The PDK used here is ASAP7 with modified .lib files: the timing, capacitance and power values were changed, while the .lef, .gds and wire RC files are unchanged. All results below are for the modified .lib, and differ from what the original PDK gives.

$ cat src/rtl/acc_cpu_sequencer.sv
// rtl/acc_cpu_sequencer.sv - fetch/decode/execute sequencer with PC, IR and loader arbitration
`timescale 1ns/1ps
module acc_cpu_sequencer #(
  parameter int               ADDR_W       = 8,
  parameter int               OPC_W        = 5,
  parameter logic [OPC_W-1:0] HALT_OPC     = 5'h1F,
  parameter int               EXEC_TIMEOUT = 16
) (
  input  logic              clk,
  input  logic              rst,
  input  logic              start,
  input  logic              prog_we_req,
  input  logic [ADDR_W-1:0] prog_addr,
  output logic              prog_ack,
  output logic              ram_en,
  output logic              ram_read_en,
  output logic              ram_write_en,
  output logic [ADDR_W-1:0] ram_addr,
  input  logic [15:0]       ram_rdata,
  output logic              stage_ld,
  output logic [OPC_W-1:0]  opcode,
  output logic [2:0]        addr_mode,
  output logic [7:0]        operand,
  output logic              exec_valid,
  input  logic              exec_done,
  input  logic              branch_taken,
  output logic [ADDR_W-1:0] pc,
  output logic              busy,
  output logic              halted,
  output logic              fault
);

  localparam int CNT_W = $clog2(EXEC_TIMEOUT + 1);

  typedef enum logic [2:0] {
    S_IDLE   = 3'd0,
    S_FETCH  = 3'd1,
    S_DECODE = 3'd2,
    S_EXEC   = 3'd3,
    S_HALT   = 3'd4
  } state_t;

  state_t             state_q, state_d;
  logic [ADDR_W-1:0]  pc_q, pc_d;
  logic [15:0]        ir_q, ir_d;
  logic [CNT_W-1:0]   cnt_q, cnt_d;
  logic               fault_q, fault_d;

  // State register and datapath flops; reset wins over everything
  always_ff @(posedge clk) begin
    if (rst) begin
      state_q <= S_IDLE;
      pc_q    <= '0;
      ir_q    <= '0;
      cnt_q   <= '0;
      fault_q <= 1'b0;
    end else begin
      state_q <= state_d;
      pc_q    <= pc_d;
      ir_q    <= ir_d;
      cnt_q   <= cnt_d;
      fault_q <= fault_d;
    end
  end

  // Next state, PC/IR updates and EXEC timeout; the counter is zero whenever not in EXEC
  always_comb begin
    state_d = state_q;
    pc_d    = pc_q;
    ir_d    = ir_q;
    cnt_d   = '0;
    fault_d = fault_q;
    unique case (state_q)
      S_IDLE, S_HALT: begin
        // a pending loader write takes the cycle, so start is dropped
        if (!prog_we_req && start) begin
          pc_d    = '0;
          fault_d = 1'b0;
          state_d = S_FETCH;
        end
      end
      S_FETCH: state_d = S_DECODE;
      S_DECODE: begin
        ir_d    = ram_rdata;
        pc_d    = pc_q + 1'b1;
        state_d = (OPC_W'(ram_rdata[15:11]) == HALT_OPC) ? S_HALT : S_EXEC;
      end
      S_EXEC: begin
        cnt_d = cnt_q + 1'b1;
        if (exec_done) begin
          if (branch_taken) pc_d = ADDR_W'(ir_q[7:0]);
          cnt_d   = '0;
          state_d = S_FETCH;
        end else if (cnt_d == CNT_W'(EXEC_TIMEOUT)) begin
          fault_d = 1'b1;
          cnt_d   = '0;
          state_d = S_HALT;
        end
      end
      default: state_d = S_IDLE;
    endcase
  end

  // Strobes and RAM port mux; all suppressed during the reset cycle
  always_comb begin
    prog_ack     = 1'b0;
    ram_en       = 1'b0;
    ram_read_en  = 1'b0;
    ram_write_en = 1'b0;
    ram_addr     = '0;
    stage_ld     = 1'b0;
    exec_valid   = 1'b0;
    if (!rst) begin
      unique case (state_q)
        S_IDLE, S_HALT: begin
          prog_ack     = prog_we_req;
          ram_write_en = prog_we_req;
          ram_en       = prog_we_req;
          ram_addr     = prog_we_req ? prog_addr : '0;
        end
        S_FETCH: begin
          ram_en      = 1'b1;
          ram_read_en = 1'b1;
          ram_addr    = pc_q;
        end
        S_DECODE: stage_ld = 1'b1;
        S_EXEC:   exec_valid = (cnt_q == '0);
        default: ;
      endcase
    end
  end

  assign opcode    = OPC_W'(ir_q[15:11]);
  assign addr_mode = ir_q[10:8];
  assign operand   = ir_q[7:0];
  assign pc        = pc_q;
  assign busy      = (state_q == S_FETCH) || (state_q == S_DECODE) || (state_q == S_EXEC);
  assign halted    = (state_q == S_HALT);
  assign fault     = fault_q;

endmodule

$ cat config.mk
export PLATFORM = asap7
export DESIGN_NAME = acc_cpu_sequencer
export DESIGN_NICKNAME = d
export VERILOG_FILES = /design/src/rtl/acc_cpu_sequencer.sv
export SDC_FILE = /design/constraint.sdc
export NUM_CORES = 1
export LEC_CHECK = 0
export ABC_AREA = 1
export BUFFER_PORTS_ARGS = -buffer_cell BUFx2_ASAP7_75t_R
export CAP_MARGIN = 5
export CORE_MARGIN = 2
export CORE_UTILIZATION = 30
export CORNER = TC
export CTS_CLUSTER_SIZE = 10
export DETAILED_ROUTE_END_ITERATION = 16
export HOLD_SLACK_MARGIN = 8.0
export SLEW_MARGIN = 20
export SYNTH_ARGS = -nofsm -noshare
export SYNTH_HDL_FRONTEND = slang
export SYNTH_SLANG_ARGS = --single-unit
export TC_NLDM_LIB_FILES = /design/modified/asap7sc7p5t_AO_RVT_TT_nldm_211120.lib /design/modified/asap7sc7p5t_INVBUF_RVT_TT_nldm_220122.lib /design/modified/asap7sc7p5t_OA_RVT_TT_nldm_211120.lib /design/modified/asap7sc7p5t_SIMPLE_RVT_TT_nldm_211120.lib /design/modified/asap7sc7p5t_SEQ_RVT_TT_nldm_220123.lib
$ cat constraint.sdc
# times in ps, capacitances in fF
create_clock -name clk -period 380 [get_ports clk]
set_clock_uncertainty 10 [all_clocks]
set_input_delay 0 -clock clk [delete_from_list [all_inputs] [get_ports clk]]
set_output_delay 0 -clock clk [all_outputs]
set_load 0.5 [all_outputs]
$ cat asap7_excerpts/config.mk
# Some lines of asap7/config.mk
# A value set with ?= is a default, which the design's own settings replace.
export DONT_USE_CELLS          = *x1p*_ASAP7* *xp*_ASAP7*
export DONT_USE_CELLS          += SDF* ICG*
export IO_PLACER_H             ?= M4
export IO_PLACER_V             ?= M5
export PLACE_DENSITY ?= 0.60
export MIN_ROUTING_LAYER       ?= M2
export MIN_CLK_ROUTING_LAYER   ?= M4
export MAX_ROUTING_LAYER       ?= M7
$ cat asap7_excerpts/tech.lef
# Some lines of asap7/lef/asap7_tech_1x_201209.lef
LAYER M1
  TYPE ROUTING ;
  DIRECTION VERTICAL ;
  PITCH 0.036 ;
  WIDTH 0.018 ;
END M1
LAYER M2
  TYPE ROUTING ;
  DIRECTION HORIZONTAL ;
  WIDTH 0.018 ;
  PITCH 0.045 0.036 ;
END M2
LAYER M3
  TYPE ROUTING ;
  DIRECTION VERTICAL ;
  PITCH 0.036 ;
  WIDTH 0.018 ;
END M3
LAYER M4
  TYPE ROUTING ;
  DIRECTION HORIZONTAL ;
  PITCH 0.048 ;
  WIDTH 0.024 ;
END M4
LAYER M5
  TYPE ROUTING ;
  DIRECTION VERTICAL ;
  PITCH 0.048 ;
  WIDTH 0.024 ;
END M5
LAYER M6
  TYPE ROUTING ;
  DIRECTION HORIZONTAL ;
  PITCH 0.064 ;
  WIDTH 0.032 ;
END M6
LAYER M7
  TYPE ROUTING ;
  DIRECTION VERTICAL ;
  PITCH 0.064 ;
  WIDTH 0.032 ;
  TYPE ROUTING ;
  DIRECTION VERTICAL ;
END M7
# Some lines of asap7/lef/asap7sc7p5t_28_R_1x_220121a.lef
SITE asap7sc7p5t
  CLASS CORE ;
  SIZE 0.054 BY 0.270 ;
END asap7sc7p5t
$ cat asap7_excerpts/setRC.tcl
# Some lines of asap7/setRC.tcl
# kohm/um and fF/um, for estimates until the routed wires are extracted.
set_layer_rc -layer M2 -resistance 4.62311E-02 -capacitance 1.84542E-01
set_layer_rc -layer M3 -resistance 3.63251E-02 -capacitance 1.53955E-01
set_layer_rc -layer M4 -resistance 2.03083E-02 -capacitance 1.89434E-01
set_layer_rc -layer M5 -resistance 1.93005E-02 -capacitance 1.71593E-01
set_layer_rc -layer M6 -resistance 1.18619E-02 -capacitance 1.76146E-01
set_layer_rc -layer M7 -resistance 1.25311E-02 -capacitance 1.47030E-01
set_wire_rc -signal -resistance 3.23151E-02 -capacitance 1.73323E-01
set_wire_rc -clock -resistance 5.13971E-02 -capacitance 1.44549E-01
$ cat asap7_excerpts/modified/cells.lib
/* modified .lib (not the original values) */
/* An excerpt, not the whole library; the values are the modified ones that the flow read. It holds,
   for a selection of cell families, the type with the most instances after synthesis of the first
   run. Some cells of the worst setup path after layout of the first run are included. Some of that
   path's arcs have their delay table, with only the index points near the path's slews and loads.
   Further tables are examples, with their first few index points only. All files have the units and
   conditions of the first. Other cells, attributes and tables are omitted. */
/* /design/modified/asap7sc7p5t_AO_RVT_TT_nldm_211120.lib (modified) */
library (asap7sc7p5t_AO_RVT_TT_nldm_211120) {
  delay_model : table_lookup;
  capacitive_load_unit (1,ff);
  leakage_power_unit : "1pW";
  time_unit : "1ps";
  voltage_unit : "1V";
  input_threshold_pct_fall : 50;
  input_threshold_pct_rise : 50;
  nom_voltage : 0.7;
  output_threshold_pct_fall : 50;
  output_threshold_pct_rise : 50;
  slew_lower_threshold_pct_fall : 10;
  slew_lower_threshold_pct_rise : 10;
  slew_upper_threshold_pct_fall : 90;
  slew_upper_threshold_pct_rise : 90;
  lu_table_template (delay_template_7x7_x1) {
    variable_1 : input_net_transition;
    variable_2 : total_output_net_capacitance;
  }
  cell (AO32x1_ASAP7_75t_R) {
    area : 0.11664;
    leakage_power () {
      value : 72.5583;
    }
    pin (Y) {
      direction : output;
      function : "(A1 * A2 * A3) + (B1 * B2)";
      timing () {
        related_pin : "A1";
        timing_sense : positive_unate;
        timing_type : combinational;
        cell_rise (delay_template_7x7_x1) {
          index_1 ("5, 10");
          index_2 ("0.72, 1.44, 2.88");
          values ( \
            "21.0077, 24.4919, 30.5964", \
            "22.2354, 25.7706, 31.8729" \
          );
        }
      }
    }
    pin (A1) {
      direction : input;
      capacitance : 0.517471;
      rise_capacitance : 0.513466;
      fall_capacitance : 0.517471;
    }
    pin (A2) {
      direction : input;
      capacitance : 0.429378;
      rise_capacitance : 0.429378;
      fall_capacitance : 0.425577;
    }
    pin (A3) {
      direction : input;
      capacitance : 0.479287;
      rise_capacitance : 0.479287;
      fall_capacitance : 0.474883;
    }
    pin (B1) {
      direction : input;
      capacitance : 0.456343;
      rise_capacitance : 0.456343;
      fall_capacitance : 0.456328;
    }
    pin (B2) {
      direction : input;
      capacitance : 0.413167;
      rise_capacitance : 0.413167;
      fall_capacitance : 0.407338;
    }
  }
}
/* /design/modified/asap7sc7p5t_INVBUF_RVT_TT_nldm_220122.lib (modified) */
library (asap7sc7p5t_INVBUF_RVT_TT_nldm_211120) {
  lu_table_template (delay_template_7x7_x1) {
    variable_1 : input_net_transition;
    variable_2 : total_output_net_capacitance;
  }
  cell (BUFx2_ASAP7_75t_R) {
    area : 0.0729;
    leakage_power () {
      value : 58.6632;
    }
    pin (Y) {
      direction : output;
      function : "A";
      timing () {
        related_pin : "A";
        timing_sense : positive_unate;
        timing_type : combinational;
        cell_rise (delay_template_7x7_x1) {
          index_1 ("5, 10");
          index_2 ("1.44, 2.88, 5.76");
          values ( \
            "12.1688, 14.5512, 18.8445", \
            "13.4461, 15.7785, 20.1504" \
          );
        }
      }
    }
    pin (A) {
      direction : input;
      capacitance : 0.486194;
      rise_capacitance : 0.486194;
      fall_capacitance : 0.486149;
    }
  }
  cell (INVx1_ASAP7_75t_R) {
    area : 0.04374;
    leakage_power () {
      value : 23.0215;
    }
    pin (Y) {
      direction : output;
      function : "!A";
    }
    pin (A) {
      direction : input;
      capacitance : 0.526939;
      rise_capacitance : 0.526939;
      fall_capacitance : 0.5267;
    }
  }
  cell (INVx3_ASAP7_75t_R) {
    area : 0.0729;
    pin (Y) {
      direction : output;
      function : "!A";
      timing () {
        related_pin : "A";
        timing_sense : negative_unate;
        timing_type : combinational;
        cell_rise (delay_template_7x7_x1) {
          index_1 ("10, 20, 40");
          index_2 ("2.88, 5.76, 11.52, 23.04");
          values ( \
            "8.06885, 11.3299, 17.8214, 30.8031", \
            "10.7212, 14.5273, 20.9824, 33.9442", \
            "14.5201, 19.7237, 27.456, 40.4866" \
          );
        }
      }
    }
    pin (A) {
      direction : input;
      capacitance : 1.50183;
      rise_capacitance : 1.50088;
      fall_capacitance : 1.50183;
    }
  }
}
/* /design/modified/asap7sc7p5t_OA_RVT_TT_nldm_211120.lib (modified) */
library (asap7sc7p5t_OA_RVT_TT_nldm_211120) {
  lu_table_template (delay_template_7x7_x1) {
    variable_1 : input_net_transition;
    variable_2 : total_output_net_capacitance;
  }
  power_lut_template (power_template_7x7_x1) {
    variable_1 : input_transition_time;
    variable_2 : total_output_net_capacitance;
  }
  cell (OA21x2_ASAP7_75t_R) {
    area : 0.10206;
    leakage_power () {
      value : 142.258;
    }
    pin (Y) {
      direction : output;
      function : "(A1 * B) + (A2 * B)";
      timing () {
        related_pin : "A1";
        timing_sense : positive_unate;
        timing_type : combinational;
        cell_rise (delay_template_7x7_x1) {
          index_1 ("80, 160, 320");
          index_2 ("1.44, 2.88");
          values ( \
            "41.4373, 45.4623", \
            "52.4834, 56.7165", \
            "66.6826, 71.4498" \
          );
        }
      }
      internal_power () {
        related_pin : "B";
        when : "(!A1 * A2)";
        rise_power (power_template_7x7_x1) {
          index_1 ("5, 10, 20");
          index_2 ("1.44, 2.88");
          values ( \
            "0.132157, 0.138543", \
            "0.129339, 0.135533", \
            "0.126155, 0.129023" \
          );
        }
      }
    }
    pin (A1) {
      direction : input;
      capacitance : 0.499216;
      rise_capacitance : 0.49243;
      fall_capacitance : 0.499216;
    }
    pin (A2) {
      direction : input;
      capacitance : 0.526402;
      rise_capacitance : 0.525532;
      fall_capacitance : 0.526402;
    }
    pin (B) {
      direction : input;
      capacitance : 0.515389;
      rise_capacitance : 0.515389;
      fall_capacitance : 0.5086;
    }
  }
}
/* /design/modified/asap7sc7p5t_SIMPLE_RVT_TT_nldm_211120.lib (modified) */
library (asap7sc7p5t_SIMPLE_RVT_TT_nldm_211120) {
  lu_table_template (delay_template_7x7_x1) {
    variable_1 : input_net_transition;
    variable_2 : total_output_net_capacitance;
  }
  power_lut_template (power_template_7x7_x1) {
    variable_1 : input_transition_time;
    variable_2 : total_output_net_capacitance;
  }
  cell (AND3x1_ASAP7_75t_R) {
    area : 0.08748;
    leakage_power () {
      value : 44.3344;
    }
    pin (Y) {
      direction : output;
      function : "(A * B * C)";
      timing () {
        related_pin : "A";
        timing_sense : positive_unate;
        timing_type : combinational;
        cell_rise (delay_template_7x7_x1) {
          index_1 ("5, 10, 20");
          index_2 ("0.72, 1.44");
          values ( \
            "17.7416, 20.8053", \
            "18.7912, 21.8932", \
            "21.1127, 24.1256" \
          );
        }
      }
      internal_power () {
        related_pin : "C";
        rise_power (power_template_7x7_x1) {
          index_1 ("5, 10, 20");
          index_2 ("0.72, 1.44");
          values ( \
            "0.0846118, 0.0883027", \
            "0.0818294, 0.0853512", \
            "0.0777275, 0.0809228" \
          );
        }
      }
    }
    pin (A) {
      direction : input;
      capacitance : 0.536677;
      rise_capacitance : 0.536083;
      fall_capacitance : 0.536677;
    }
    pin (B) {
      direction : input;
      capacitance : 0.503244;
      rise_capacitance : 0.503244;
      fall_capacitance : 0.492402;
    }
    pin (C) {
      direction : input;
      capacitance : 0.502584;
      rise_capacitance : 0.502584;
      fall_capacitance : 0.490742;
    }
  }
  cell (NAND2x1_ASAP7_75t_R) {
    area : 0.08748;
    leakage_power () {
      value : 40.1436;
    }
    pin (Y) {
      direction : output;
      function : "(!A) + (!B)";
      timing () {
        related_pin : "B";
        timing_sense : negative_unate;
        timing_type : combinational;
        cell_rise (delay_template_7x7_x1) {
          index_1 ("20, 40");
          index_2 ("5.76, 11.52, 23.04");
          values ( \
            "38.2484, 63.9372, 114.765", \
            "46.8341, 72.354, 123.505" \
          );
        }
      }
    }
    pin (A) {
      direction : input;
      capacitance : 0.950576;
      rise_capacitance : 0.950576;
      fall_capacitance : 0.915812;
    }
    pin (B) {
      direction : input;
      capacitance : 0.950718;
      rise_capacitance : 0.949289;
      fall_capacitance : 0.950718;
    }
  }
  cell (NOR2x1_ASAP7_75t_R) {
    area : 0.08748;
    leakage_power () {
      value : 59.9058;
    }
    pin (Y) {
      direction : output;
      function : "(!A * !B)";
    }
    pin (A) {
      direction : input;
      capacitance : 0.86117;
      rise_capacitance : 0.828819;
      fall_capacitance : 0.86117;
    }
    pin (B) {
      direction : input;
      capacitance : 0.874775;
      rise_capacitance : 0.874775;
      fall_capacitance : 0.872651;
    }
  }
  cell (NOR2x2_ASAP7_75t_R) {
    area : 0.1458;
    pin (Y) {
      direction : output;
      function : "(!A * !B)";
      timing () {
        related_pin : "B";
        timing_sense : negative_unate;
        timing_type : combinational;
        cell_fall (delay_template_7x7_x1) {
          index_1 ("10, 20");
          index_2 ("5.76, 11.52");
          values ( \
            "14.1903, 22.3439", \
            "17.2143, 25.3168" \
          );
        }
      }
    }
    pin (A) {
      direction : input;
      capacitance : 1.66048;
      rise_capacitance : 1.60187;
      fall_capacitance : 1.66048;
    }
    pin (B) {
      direction : input;
      capacitance : 1.76371;
      rise_capacitance : 1.76371;
      fall_capacitance : 1.75743;
    }
  }
  cell (XOR2x2_ASAP7_75t_R) {
    area : 0.16038;
    leakage_power () {
      value : 198.615;
    }
    pin (Y) {
      direction : output;
      function : "(A * !B) + (!A * B)";
      timing () {
        related_pin : "A";
        timing_sense : positive_unate;
        timing_type : combinational;
        when : "!B";
        cell_rise (delay_template_7x7_x1) {
          index_1 ("5, 10");
          index_2 ("1.44, 2.88");
          values ( \
            "15.6782, 18.3371", \
            "16.4992, 19.1563" \
          );
        }
      }
    }
    pin (A) {
      direction : input;
      capacitance : 1.16946;
      rise_capacitance : 1.06572;
      fall_capacitance : 1.16946;
    }
    pin (B) {
      direction : input;
      capacitance : 1.23448;
      rise_capacitance : 1.23448;
      fall_capacitance : 1.22471;
    }
  }
}
/* /design/modified/asap7sc7p5t_SEQ_RVT_TT_nldm_220123.lib (modified) */
library (asap7sc7p5t_SEQ_RVT_TT_nldm_220123) {
  lu_table_template (delay_template_7x7) {
    variable_1 : input_net_transition;
    variable_2 : total_output_net_capacitance;
  }
  power_lut_template (passive_power_template_7x1) {
    variable_1 : input_transition_time;
  }
  cell (DFFHQNx1_ASAP7_75t_R) {
    area : 0.2916;
    leakage_power () {
      value : 124.058;
    }
    pin (QN) {
      direction : output;
      function : "IQN";
      timing () {
        related_pin : "CLK";
        timing_sense : non_unate;
        timing_type : rising_edge;
        cell_fall (delay_template_7x7) {
          index_1 ("20, 40, 80");
          index_2 ("2.88, 5.76, 11.52");
          values ( \
            "37.733, 45.0666, 57.2405", \
            "41.0534, 48.3883, 60.5712", \
            "45.6207, 52.96, 65.1378" \
          );
        }
      }
    }
    pin (CLK) {
      direction : input;
      capacitance : 0.517462;
      rise_capacitance : 0.517169;
      fall_capacitance : 0.517462;
      internal_power () {
        when : "(!D * !QN)";
        fall_power (passive_power_template_7x1) {
          index_1 ("5, 10, 20");
          values ( \
            "0.418901, 0.416396, 0.412089" \
          );
        }
      }
    }
    pin (D) {
      direction : input;
      capacitance : 0.609116;
      rise_capacitance : 0.609116;
      fall_capacitance : 0.60572;
    }
    ff (IQN,IQNN) {
      clocked_on : "CLK";
      next_state : "!D";
    }
  }
}
(results with the modified .lib)
# [Word-level counts from Yosys, hierarchy flattened]
# Cells that the tools add are included.
[totals] elab_cells=59 regBits=33
[op_classes] n_eq_ne=12 reduce_logical=13 add_sub_neg=2 n_mux=26 bitwise=1
[op_table] op="8-bit two-way mux" n=5
[op_table] op="8-bit one-hot mux with 3 select lines" n=1
[op_table] op="8-bit one-hot mux with 2 select lines" n=1
[op_table] op="1-bit two-way mux" n=12
[op_table] op="3-bit two-way mux" n=4
[op_table] op="3-bit one-hot mux with 4 select lines" n=1
[op_table] op="5-bit == test (second input constant)" n=2
[op_table] op="2-bit != test (second input constant)" n=5
[op_table] op="8-bit by 1-bit adder with 8-bit output (second input constant)" n=1
[op_table] op="4-bit AND reduction" n=2
[op_table] op="3-bit by 2-bit == test with 1-bit output (second input constant)" n=2
[op_table] op="5-bit by 1-bit adder with 5-bit output (second input constant)" n=1
[op_table] op="5-bit zero test" n=1
[op_table] op="1-bit one-hot mux with 2 select lines" n=2
[op_table] op="4-bit OR reduction" n=1
[op_table] op="3-bit by 1-bit == test with 1-bit output (second input constant)" n=1
[op_table] op="3-bit == test (second input constant)" n=1
[op_table] op="3-bit zero test" n=1
[op_table] op="3-bit != test (second input constant)" n=1
[op_table] op="3-bit nonzero test" n=1
[op_table] op="1-bit logical OR" n=2
[op_table] op="2-bit AND reduction" n=1
[op_table] op="2-bit nonzero test" n=1
[op_table] op="2-bit OR reduction" n=1
[op_table] op="3 further kinds" n=3

# [Depth between registers and ports, before layout]
# Gate-level depths: netlist of the first run.
[logic_depth] ltp_word=5 depth_mapped=8 ltp_nobuf=8

# [Least setup slack after synthesis of the first run]
# Ideal clock, no wire load.
[synth_timing] path_kind="register -> register" from="register state_q[2]" to="register pc_q[0], in the netlist pc[0]" n_path_buf=1 stages_incl_launch_ff=9 t_required_ps=358.2 setup_slack_ps=199.3 period_less_slack_ps=180.7 setup_ps=11.8 arrival_time_ps=158.9 cell_sequence="DFFHQNx1 -> INVx3 -> NOR3x2 -> INVx3 -> AOI21x1 -> NOR2x2 -> BUFx6f -> AND2x2 -> NOR2x2"
[synth_via] elab_chain_len=4
[synth_rtl] item="start, declared" line="43" source="state_t state_q, state_d;"
[synth_rtl] item="start signal, assigned" line="58" source="state_q <= state_d;"
[synth_rtl] item="3-bit == test or 3-bit zero test (tied branches)" line="73" source="unique case (state_q)"
[synth_rtl] item="2-bit OR reduction" line="73"
[synth_rtl] item="2-bit != test (no source line) or 3-bit nonzero test (tied branches)"
[synth_rtl] item="4-bit AND reduction (no source line)"
[synth_rtl] item="end signal, assigned" line="59" source="pc_q <= pc_d;"
[synth_rtl] item="end, declared" line="44" source="logic [ADDR_W-1:0] pc_q, pc_d;"
# Parallel ways exist; a longest one is shown, timed or not.
# A chain may end at the register's enable or synchronous reset.

# [Final worst setup path of the first run]
[layout_timing] from="register state_q[2]" to="register ir_q[9]"
[layout_via] elab_chain_len=1
[layout_rtl] item="3-bit by 2-bit == test with 1-bit output" line="73"
[layout_rtl] item="end signal, assigned" line="60" source="ir_q <= ir_d;"
[layout_rtl] item="end, declared" line="45" source="logic [15:0] ir_q, ir_d;"
# No other way between the ends.

# [Cells and area after synthesis of the first run, for the excerpt's cell types]
[synth_cell_usage] lib_cell="INVx1" n=34 total_area_um2=1.487
[synth_cell_usage] lib_cell="DFFHQNx1" n=33 total_area_um2=9.623
[synth_cell_usage] lib_cell="OA21x2" n=32 total_area_um2=3.266
[synth_cell_usage] lib_cell="AND3x1" n=19 total_area_um2=1.662
[synth_cell_usage] lib_cell="NOR2x1" n=19 total_area_um2=1.662
[synth_cell_usage] lib_cell="BUFx2" n=10 total_area_um2=0.729
[synth_cell_usage] lib_cell="NOR2x2" n=9 total_area_um2=1.312
[synth_cell_usage] lib_cell="AO32x1" n=8 total_area_um2=0.933
[synth_cell_usage] lib_cell="NAND2x1" n=7 total_area_um2=0.612
[synth_cell_usage] lib_cell="INVx3" n=2 total_area_um2=0.146
[synth_cell_usage] lib_cell="XOR2x2" n=1 total_area_um2=0.160
[synth_cell_usage] lib_cell="types not in the excerpt (15)" n=69 total_area_um2=7.698
[synth_cell_usage] lib_cell="total" n=243 total_area_um2=29.291

# [Worst setup path after layout of the first run, arc by arc]
# With extracted wires. A load is pins plus wire; the timer also models wire resistance, so a delay can differ from the table's value at that load.
[layout_path_start] path_kind="register -> register" launch_clock_arrival_ps=36.3
[layout_path_arcs] lib_cell="DFFHQNx1" arc="CLK -> QN" edges="rise -> fall" wire_delay_in_ps=0.0 in_slew_ps=25.1 fanout=3 load_cap_fF=2.94 cell_delay_ps=38.7
[layout_path_arcs] lib_cell="INVx3" arc="A -> Y" edges="fall -> rise" wire_delay_in_ps=0.2 in_slew_ps=21.1 fanout=4 load_cap_fF=5.83 cell_delay_ps=14.7
[layout_path_arcs] lib_cell="NOR2x2" arc="B -> Y" edges="rise -> fall" wire_delay_in_ps=0.3 in_slew_ps=18.8 fanout=10 load_cap_fF=7.14 cell_delay_ps=18.6
[layout_path_arcs] lib_cell="NAND2x1" arc="B -> Y" edges="fall -> rise" wire_delay_in_ps=0.4 in_slew_ps=29.5 fanout=21 load_cap_fF=16.55 cell_delay_ps=88.7
[layout_path_arcs] lib_cell="OA21x2" arc="A1 -> Y" edges="rise -> rise" wire_delay_in_ps=5.0 in_slew_ps=178.9 fanout=1 load_cap_fF=0.62 cell_delay_ps=51.7
[layout_path_arcs] lib_cell="OA21x2" arc="B -> Y" edges="rise -> rise" wire_delay_in_ps=0.0 in_slew_ps=14.6 fanout=1 load_cap_fF=0.73 cell_delay_ps=23.5
[layout_capture] arrival_time_ps=278.2 t_required_ps=398.2 setup_slack_ps=120.0

(results with the modified .lib)
==> results.json, run 1 <==
{
  "initial_utilization_pct": 30.66,
  "wl_m4_um": 51,
  "crit_arrival_ps": 278,
  "grt_max_degree": 43,
  "coreArea_um2": 95.53,
  "clk_path_buf_depth": 2,
  "r2r_setup_slack_ps": 120,
  "fin_nets": 377,
  "clock-root-buffer": "BUFx2",
  "ir_drop_mv": 1.845,
  "maxSlewHeadroom_pct": 44.08,
  "clk_latency_ps": 36,
  "tightest_slew_ps": 178.9,
  "fin_crit_ps": 260.0,
  "syn_area_per_cell_um2": 0.1205,
  "row_count": 36,
  "grt_overflow_total": 0,
  "finalSetupViolations": 0,
  "required_ps": 398,
  "run_status": "complete, no violations",
  "h-tree-depth": 2,
  "synth_area_um2": 29.29,
  "crit_start": "state_q[2]",
  "wl_m3_um": 335,
  "track_usage_pct": 4.554,
  "p_total_mw": 0.3016,
  "path_clk_slew_ps": 25,
  "wl_per_cell_um": 1.707,
  "hp-class": "in2reg",
  "dp_hpwl_um": 554.3,
  "critPathKind": "reg2reg",
  "place_ws_ps": 120.5,
  "port_buffers": 70,
  "wl_um": 717,
  "syn-num-nets": 273,
  "first_global_vias": 2321,
  "slew_viol_final": 0,
  "p_leak_nw": 18.73,
  "n_antenna_cell": 0,
  "ctsResizeCount": 0,
  "area_growth_pct": 32.70,
  "finalHoldViolations": 0,
  "worstPathMaxFanout": 21,
  "num_io_pins": 71,
  "postCtsHoldBufs": 39,
  "timing.rr.start": "state_q[2]",
  "viasPerCell": 5.650,
  "grt_pass1_wl_um": 1147,
  "dr.first_iter.drc_count": 41,
  "die-height_um": 13.88,
  "fin_crit_sh_pct": 68.41,
  "rsz0062_at_grt": "no",
  "cts_tree": "done",
  "ff2ff_path_depth": 5,
  "power_density_nw_per_um2": 7760,
  "r2r-end": "ir_q[9]",
  "gp_congestion": 0.5427,
  "synth_cell_types": 26,
  "cts.sinks": 33,
  "fillers": 511,
  "setup_slack_ps": 120.0,
  "drv_cap": 0,
  "num_vias": 2373,
  "dieWidth_um": 13.88,
  "drtPass1Iterations": 3,
  "ys_seq_area_share_pct": 32.85,
  "drive_gt1_share_pct": 53.45,
  "crit_path_end": "ir_q[9]",
  "syn_inst": 243,
  "synth-seq-cells": 33,
  "end_kind": "flip-flop",
  "worstHoldPathCells": 6,
  "routed.top_layer": "M5",
  "m2_length_um": 284,
  "cts_setup_buffers": 0,
  "ant_nets": 0,
  "ys_warn_count": 1,
  "setup.worst_path.start_class": "flip-flop",
  "drcViolationCount": 0,
  "dieArea_um2": 192.7,
  "fmax_mhz": 3847,
  "numCtsBuffers": 5,
  "fin_tns_setup_ps": 0
}
[state kept, by name, indices dropped and copies added (netlist names)]
register / flops
ir_q: 16
pc: 8
cnt_q: 5
state_q: 3
fault: 1
[report_power, final]
part           internal [mW]  switching, mW
Combinational         0.0629         0.0794
Clock                 0.0137         0.0377
Sequential            0.0964         0.0115
Total                  0.173          0.129
[area by class of cell]
cell class | count | area, um2 | share of cell area (%)
timing repair buffer | 110 | 8.034 | 20.67
multi-input combinational | 152 | 16.40 | 42.20
sequential | 33 | 9.623 | 24.76
clock inverter | 3 | 0.1895 | 0.4876
tap | 72 | 2.100 | 5.401
clock buffer | 5 | 0.3645 | 0.9377
inverter | 45 | 2.158 | 5.551
[worst min path at each step]
stage	startpoint	to	slack, ps
finish	branch_taken	pc[4]	12
global route	branch_taken	pc[4]	13
CTS	branch_taken	pc[4]	11
detailed placement	rst	fault	15
global placement	rst	fault	15
floorplan	rst	fault	2
[cells in the mapped netlist]
library cell	instances	share of area [%]
NAND2x1	7	2.1
AND4x1	1	0.35
NOR2x2	9	4.5
NAND3x1	1	0.55
AOI211x1	1	0.60
AND3x1	19	5.7
AO22x1	1	0.45
AND5x1	1	0.40
INVx2	9	1.8
INVx1	34	5.1
AO21x1	5	1.5
AND2x2	14	4.2
OAI21x1	15	6.0
NOR3x1	9	4.9
NOR2x1	19	5.7
BUFx6f	2	1.0
AO32x1	8	3.2
NOR3x2	1	1.0
XOR2x2	1	0.55
BUFx3	1	0.30
BUFx2	10	2.5
AOI21x1	7	2.8
AOI22x1	1	0.50
DFFHQNx1	33	33
OA21x2	32	11
INVx3	2	0.50
[cells in the final DEF (no fill, tap or decap), types with 8 or more instances in the layout]
| cell | n |
|---|---|
| AND3x1 | 19 |
| INVx1 | 34 |
| INVx2 | 11 |
| OAI21x1 | 15 |
| AND2x2 | 14 |
| OA21x2 | 32 |
| NOR3x1 | 9 |
| DFFHQNx1 | 33 |
| AO32x1 | 8 |
| NOR2x1 | 19 |
| BUFx2 | 114 |
| NOR2x2 | 9 |
[metrics by stage]
stage | cell area (um2) | cells | hold WS (ps) | util (%)
CTS | 38.87 | 420 | 11.39 | 40.69
detailed placement | 35.47 | 373 | 15.44 | 37.13
finish | 38.87 | 420 | 12.10 | 40.69
global route | 38.87 | 420 | 13.11 | 40.69
floorplan | 29.29 | 243 | 1.977 | -
global placement | 35.47 | 373 | 14.71 | 37.13
[critical path: stages, from the launching register on]
cell	delay, ps
DFFHQNx1	39
INVx3	15
NOR2x2	19
NAND2x1	89
OA21x2	52
OA21x2	24
[per-layer routing]
| metal | vias up | track usage, % |
|---|---|---|
| M2 | 1222 | 9.238 |
| M4 | 45 | 1.868 |
| M7 | - | 0 |
| M6 | 0 | 0 |
| M1 | 1001 | - |
| M3 | 105 | 9.016 |
| M5 | 0 | 2.121 |
[kinds of logic after synthesis]
group / share of synthesized area (%)
AO/OA/AOI/OAI: 26.13
XOR/XNOR: 0.5475
buffers and inverters: 11.15
flip-flops: 32.85
AND/OR/NAND/NOR: 29.32
Power figures use the tool's default switching activity.
==> run 2: changes to the inputs <==
- clock period: 380 -> 265 ps (I/O delays scaled with it)
(results with the modified .lib)
==> run 2 against run 1 <==
Clock-buffer cell count stayed put. Highest routed layer unchanged. Utilization is 0.46 points higher. Cell count is 0.48% higher. Critical endpoint is now ram_addr[3]. Hold slack worse by 1.3 ps. Sequential share of layout area is 0.28 points lower. Total power is 45% higher. Combinational power is 46% higher. Largest power group unchanged.
==> results.json, run 2 (synthesized netlist as in run 1, its figures left out) <==
{
  "wl_um": 731,
  "ant_nets": 0,
  "tightest_slew_ps": 81.61,
  "dieArea_um2": 192.7,
  "die-height_um": 13.88,
  "finalHoldViolations": 0,
  "required_ps": 255,
  "slowest_stage": "DFFHQNx1",
  "fillers": 513,
  "drtPass1Iterations": 2,
  "grt_pass1_wl_um": 1138,
  "grt_max_degree": 42,
  "grt_overflow_total": 0,
  "end_kind": "output pin",
  "num_io_pins": 71,
  "setup.worst_path.start_class": "flip-flop",
  "area_growth_pct": 34.20,
  "top_register": "ir_q",
  "p_total_mw": 0.4387,
  "fin_tns_setup_ps": 0,
  "ir_drop_mv": 2.858,
  "path_clk_slew_ps": 26,
  "worstPathMaxFanout": 11,
  "hp-class": "in2reg",
  "port_buffers": 70,
  "power_density_nw_per_um2": 11160,
  "fin_crit_ps": 215.6,
  "finalSetupViolations": 0,
  "postCtsHoldBufs": 39,
  "n_antenna_cell": 0,
  "fin_crit_sh_pct": 81.37,
  "path_delay_family": "simple AND/OR/NAND/NOR gates",
  "wl_per_cell_um": 1.732,
  "path_buf_inv": 1,
  "cts_setup_buffers": 0,
  "r2r_setup_slack_ps": 57,
  "dieWidth_um": 13.88,
  "viasPerCell": 5.713,
  "run_status": "complete, no violations",
  "crit_arrival_ps": 206,
  "first_global_vias": 2306,
  "largest_reg_flops": 16,
  "clk_path_buf_depth": 2,
  "critPathKind": "reg2out",
  "dp_hpwl_um": 559.5,
  "dr.first_iter.drc_count": 43,
  "final_common_cell": "BUFx2",
  "clk_latency_ps": 37,
  "cts_tree": "done",
  "max_stage_delay_ps": 47,
  "cts.sinks": 33,
  "clock-root-buffer": "BUFx2",
  "maxSlewHeadroom_pct": 74.50,
  "rsz0062_at_grt": "no",
  "gp_congestion": 0.5298,
  "initial_utilization_pct": 30.66,
  "p_leak_nw": 18.92,
  "cp_cell_sequence": "AND2x2 > AND3x1 > AO32x1 > BUFx2",
  "numCtsBuffers": 5,
  "drv_cap": 0,
  "ctsResizeCount": 0,
  "fin_nets": 379,
  "track_usage_pct": 4.557,
  "drcViolationCount": 0,
  "h-tree-depth": 2,
  "final_cell_mix": "114 x BUFx2, 34 x INVx1, 33 x DFFHQNx1",
  "slew_viol_final": 0,
  "row_count": 36,
  "drive_gt1_share_pct": 53.71,
  "num_vias": 2411,
  "coreArea_um2": 95.53,
  "fmax_mhz": 4637
}
-- run 2: metrics by stage --
stage	worst slack [ps]	util, %	cell area (um2)	std cells	hold WS [ps]
finish	49.36	41.15	39.31	422	10.77
floorplan	84.30	-	29.29	243	1.977
global route	37.52	41.15	39.31	422	12.26
global placement	61.50	37.32	35.65	375	15.21
CTS	44.88	41.15	39.31	422	10.63
detailed placement	57.83	37.32	35.65	375	15.34
-- run 2: final cells by class --
type / count / area (um2) / area share [%]
flip-flops and latches: 33 / 9.623 / 24.48
inverters: 45 / 2.158 / 5.490
multi-input cells: 152 / 16.40 / 41.73
well taps: 72 / 2.100 / 5.341
clock buffers: 5 / 0.3645 / 0.9273
repair buffers: 112 / 8.209 / 20.88
clock inverters: 3 / 0.4520 / 1.150
-- run 2: metal layers --
layer / routed length (um) / GRT usage, % / share of wire [%] / vias to the layer above
M1: - / - / - / 1005
M2: 276 / 8.786 / 38 / 1235
M3: 345 / 9.171 / 47 / 125
M4: 60 / 2.011 / 8.2 / 46
M5: 47 / 2.308 / 6.4 / 0
M6: 0 / 0 / 0 / 0
M7: 0 / 0 / 0 / -
-- run 2: worst min-delay path: stages --
cell and delay [ps]:
BUFx2 9, BUFx2 12, AOI21x1 14, NOR3x1 10, AND2x2 16, NOR2x2 6
-- run 2: where the power goes --
part	switching (mW)	internal, mW	total [mW]
clock	0.0568	0.0209	0.0777
combinational	0.115	0.0917	0.207
sequential	0.0163	0.138	0.155
-- run 2: worst paths after layout --
check	to	cells past startpoint	start
max	ram_addr[3]	4	state_q[0]
max reg2reg	pc[6]	7	state_q[0]
min reg2reg	cnt_q[4]	2	cnt_q[4]
min	pc[4]	6	branch_taken
==> run 3: changes to the inputs <==
- ABC_AREA: 1 -> 0
- clock period: 265 -> 190 ps (I/O delays scaled with it)
(results with the modified .lib)
==> run 3 against run 2 <==
The run now ends with negative setup slack unresolved. Area after synthesis is 9.2% lower. Clock power up 36%. Global-route usage increased by 0.50 points. Total power is 21% higher. Critical path depth is 1 higher. Hold slack got worse by 0.74 ps. Non-clock buffer count rose by 30. Final area down 0.37%. Sequential power rose by 20%. Sequential share of layout area grew 0.091 points. Via count is 4.1% higher. Critical path type is now reg2reg. Critical endpoint is now pc[6]. Largest cell class unchanged. Largest power group unchanged. Highest routed layer unchanged.
==> results.json, run 3 <==
{
  "run_status": "complete, but fails checks",
  "violations": "negative setup slack",
  "clock-root-buffer": "BUFx2",
  "required_ps": 208,
  "port_buffers": 70,
  "power_density_nw_per_um2": 13500,
  "cts.sinks": 33,
  "ys_warn_count": 1,
  "area_growth_pct": 47.18,
  "clk_path_buf_depth": 2,
  "crit_start": "state_q[1]",
  "grt_pass1_wl_um": 1194,
  "dp_hpwl_um": 574.6,
  "num_vias": 2510,
  "ant_nets": 0,
  "fin_crit_sh_pct": 106.1,
  "clk_latency_ps": 37,
  "syn-num-nets": 252,
  "gp_congestion": 0.5311,
  "drive_gt1_share_pct": 59.77,
  "placed_cell_area_um2": 34.53,
  "synth_area_um2": 26.61,
  "syn_area_per_cell_um2": 0.1199,
  "path_delay_family": "compound AO/OA/AOI/OAI gates",
  "busiest_layer": "M2",
  "yosysTopAreaCell": "DFFHQNx1",
  "p_leak_nw": 21.72,
  "final_common_cell": "BUFx2",
  "crit_path_frequent_cell": "OA211x2",
  "ys_seq_area_share_pct": 36.16,
  "path_clk_slew_ps": 26,
  "n_antenna_cell": 0,
  "viasPerCell": 6.107,
  "synth_cell_types": 29,
  "num_io_pins": 71,
  "syn_inst": 222,
  "hold_slack_ps": 10.03,
  "wl_per_cell_um": 1.932,
  "grt_overflow_total": 0,
  "slowest_stage": "OA211x2",
  "ir_drop_mv": 4.093,
  "wl_um": 794,
  "setup_slack_ps": -11.65,
  "coreArea_um2": 85.76,
  "timing.rr.start": "state_q[1]",
  "m3_usage_pct": 8.883,
  "cp_cell_sequence": "BUFx3 > OR4x1 > OA211x2 > OAI22x1 > OA211x2",
  "min_to": "fault",
  "dieWidth_um": 13.42,
  "die-height_um": 13.42,
  "ys.flop_type": "DFFHQNx1",
  "crit_arrival_ps": 220,
  "critPathKind": "reg2reg",
  "synth-seq-cells": 33,
  "setup.worst_path.start_class": "flip-flop",
  "end_kind": "flip-flop",
  "yosysMostFrequentCell": "DFFHQNx1",
  "netlist_top_cells_area": "DFFHQNx1 36%, OA211x2 8.8%, BUFx2 6.8%, INVx1 4.9%, AO22x1 4.4%",
  "r2r-end": "pc[6]",
  "dr.first_iter.drc_count": 49,
  "worstHoldPathCells": 5,
  "synth_common_cells": "33 x DFFHQNx1, 30 x INVx1, 25 x BUFx2",
  "finalSetupViolations": 25,
  "h-tree-depth": 2,
  "slew_viol_final": 0,
  "ff2ff_path_depth": 5,
  "row_count": 34,
  "drcViolationCount": 0,
  "r2r_setup_slack_ps": -12,
  "dieArea_um2": 180.0,
  "drv_cap": 0,
  "first_global_vias": 2310,
  "fin_crit_ps": 201.7,
  "top_register": "ir_q",
  "numCtsBuffers": 5,
  "grt_max_degree": 23,
  "worstPathMaxFanout": 5,
  "min-delay-start": "exec_done",
  "path_buf_inv": 1,
  "synthArstFlopShare_pct": 0,
  "max_stage_delay_ps": 43,
  "cts_tree": "done",
  "use_m2_pct": 11.77,
  "rsz0062_at_grt": "yes",
  "stdcell_area_um2": 39.16,
  "tightest_slew_ps": 38.76,
  "track_usage_pct": 5.057,
  "fmax_mhz": 4959,
  "hp-class": "in2reg",
  "largest_reg_flops": 16,
  "finalHoldViolations": 0,
  "maxSlewHeadroom_pct": 87.89,
  "initial_utilization_pct": 31.03,
  "fin_nets": 372,
  "final_cell_mix": "96 x BUFx2, 44 x BUFx3, 33 x DFFHQNx1",
  "synth.top_cell.area_share_pct": 36.16,
  "drtPass1Iterations": 4,
  "m4_usage_pct": 2.788
}
==> run 3: per-layer routing <==
layer	part of all wire [%]	vias to the layer above	wire length (um)
M7	0	-	0
M5	3.5	0	28
M2	40	1329	321
M3	42	160	335
M4	14	29	108
M1	-	992	-
M6	0	0	0
==> run 3: what timing repair did <==
action | 4_1_cts | 5_1_grt
endpoints found under the setup margin | 36 | 43
endpoints found under the hold margin | 26 | 0
resized for setup | 14 | 20
hold buffers | 28 | 0
gates cloned | 2 | 1
setup buffers | 5 | 5
pin swaps | 16 | 21
==> run 3: through the flow <==
stage,setup TNS (ps),setup slack [ps],cells,total power [mW],utilization [%]
after floorplan,-375.8,-31.20,222,0.3270,-
after global placement,-84.40,-10.51,364,0.3862,40.26
after detailed placement,-124.2,-14.51,364,0.3868,40.26
after CTS,-119.1,-13.41,407,0.5112,44.46
after global routing,-230.5,-14.96,411,0.5503,45.66
final,-131.0,-11.65,411,0.5288,45.66
==> run 3: worst register-to-register path: cells and delay by family (launching register included) <==
kind                   cells  stage delay, ps
AOI/OAI and AO/OA          3              88
DFF                        1              42
and+or+nand+nor            1              38
buffers and inverters      1              17
==> run 3: where the power goes <==
group,switching (mW),internal (mW)
Combinational,0.106,0.131
Sequential,0.0113,0.175
Clock,0.0786,0.0277
==> run 3: layout make-up <==
cell class	count	area, um2
fillers	469	46.60
multi-input cells	128	14.01
repair buffers	142	11.50
flip-flops and latches	33	9.623
well taps	68	1.983
inverters	32	1.487
clock buffers	5	0.3645
clock inverters	3	0.1895
==> run 3: worst max path at each step <==
stage | endpoint | slack [ps] | cells after the start
6_report | pc[6] | -12 | 5
5_1_grt | cnt_q[4] | -15 | 5
4_1_cts | pc[6] | -13 | 5
3_5_place_dp | pc[6] | -15 | 5
3_3_place_gp | pc[6] | -11 | 5
2_1_floorplan | pc[6] | -31 | 6
==> run 3: cells by family (layout without fill, tap and decap cells) <==
logic type	after synthesis	count (layout)	synth area share, %
AND/OR/NAND/NOR	69	70	23.62
flip-flops	33	33	36.16
XOR/XNOR	1	1	0.6027
AO/OA/AOI/OAI	57	57	25.75
buffers and inverters	62	182	13.86
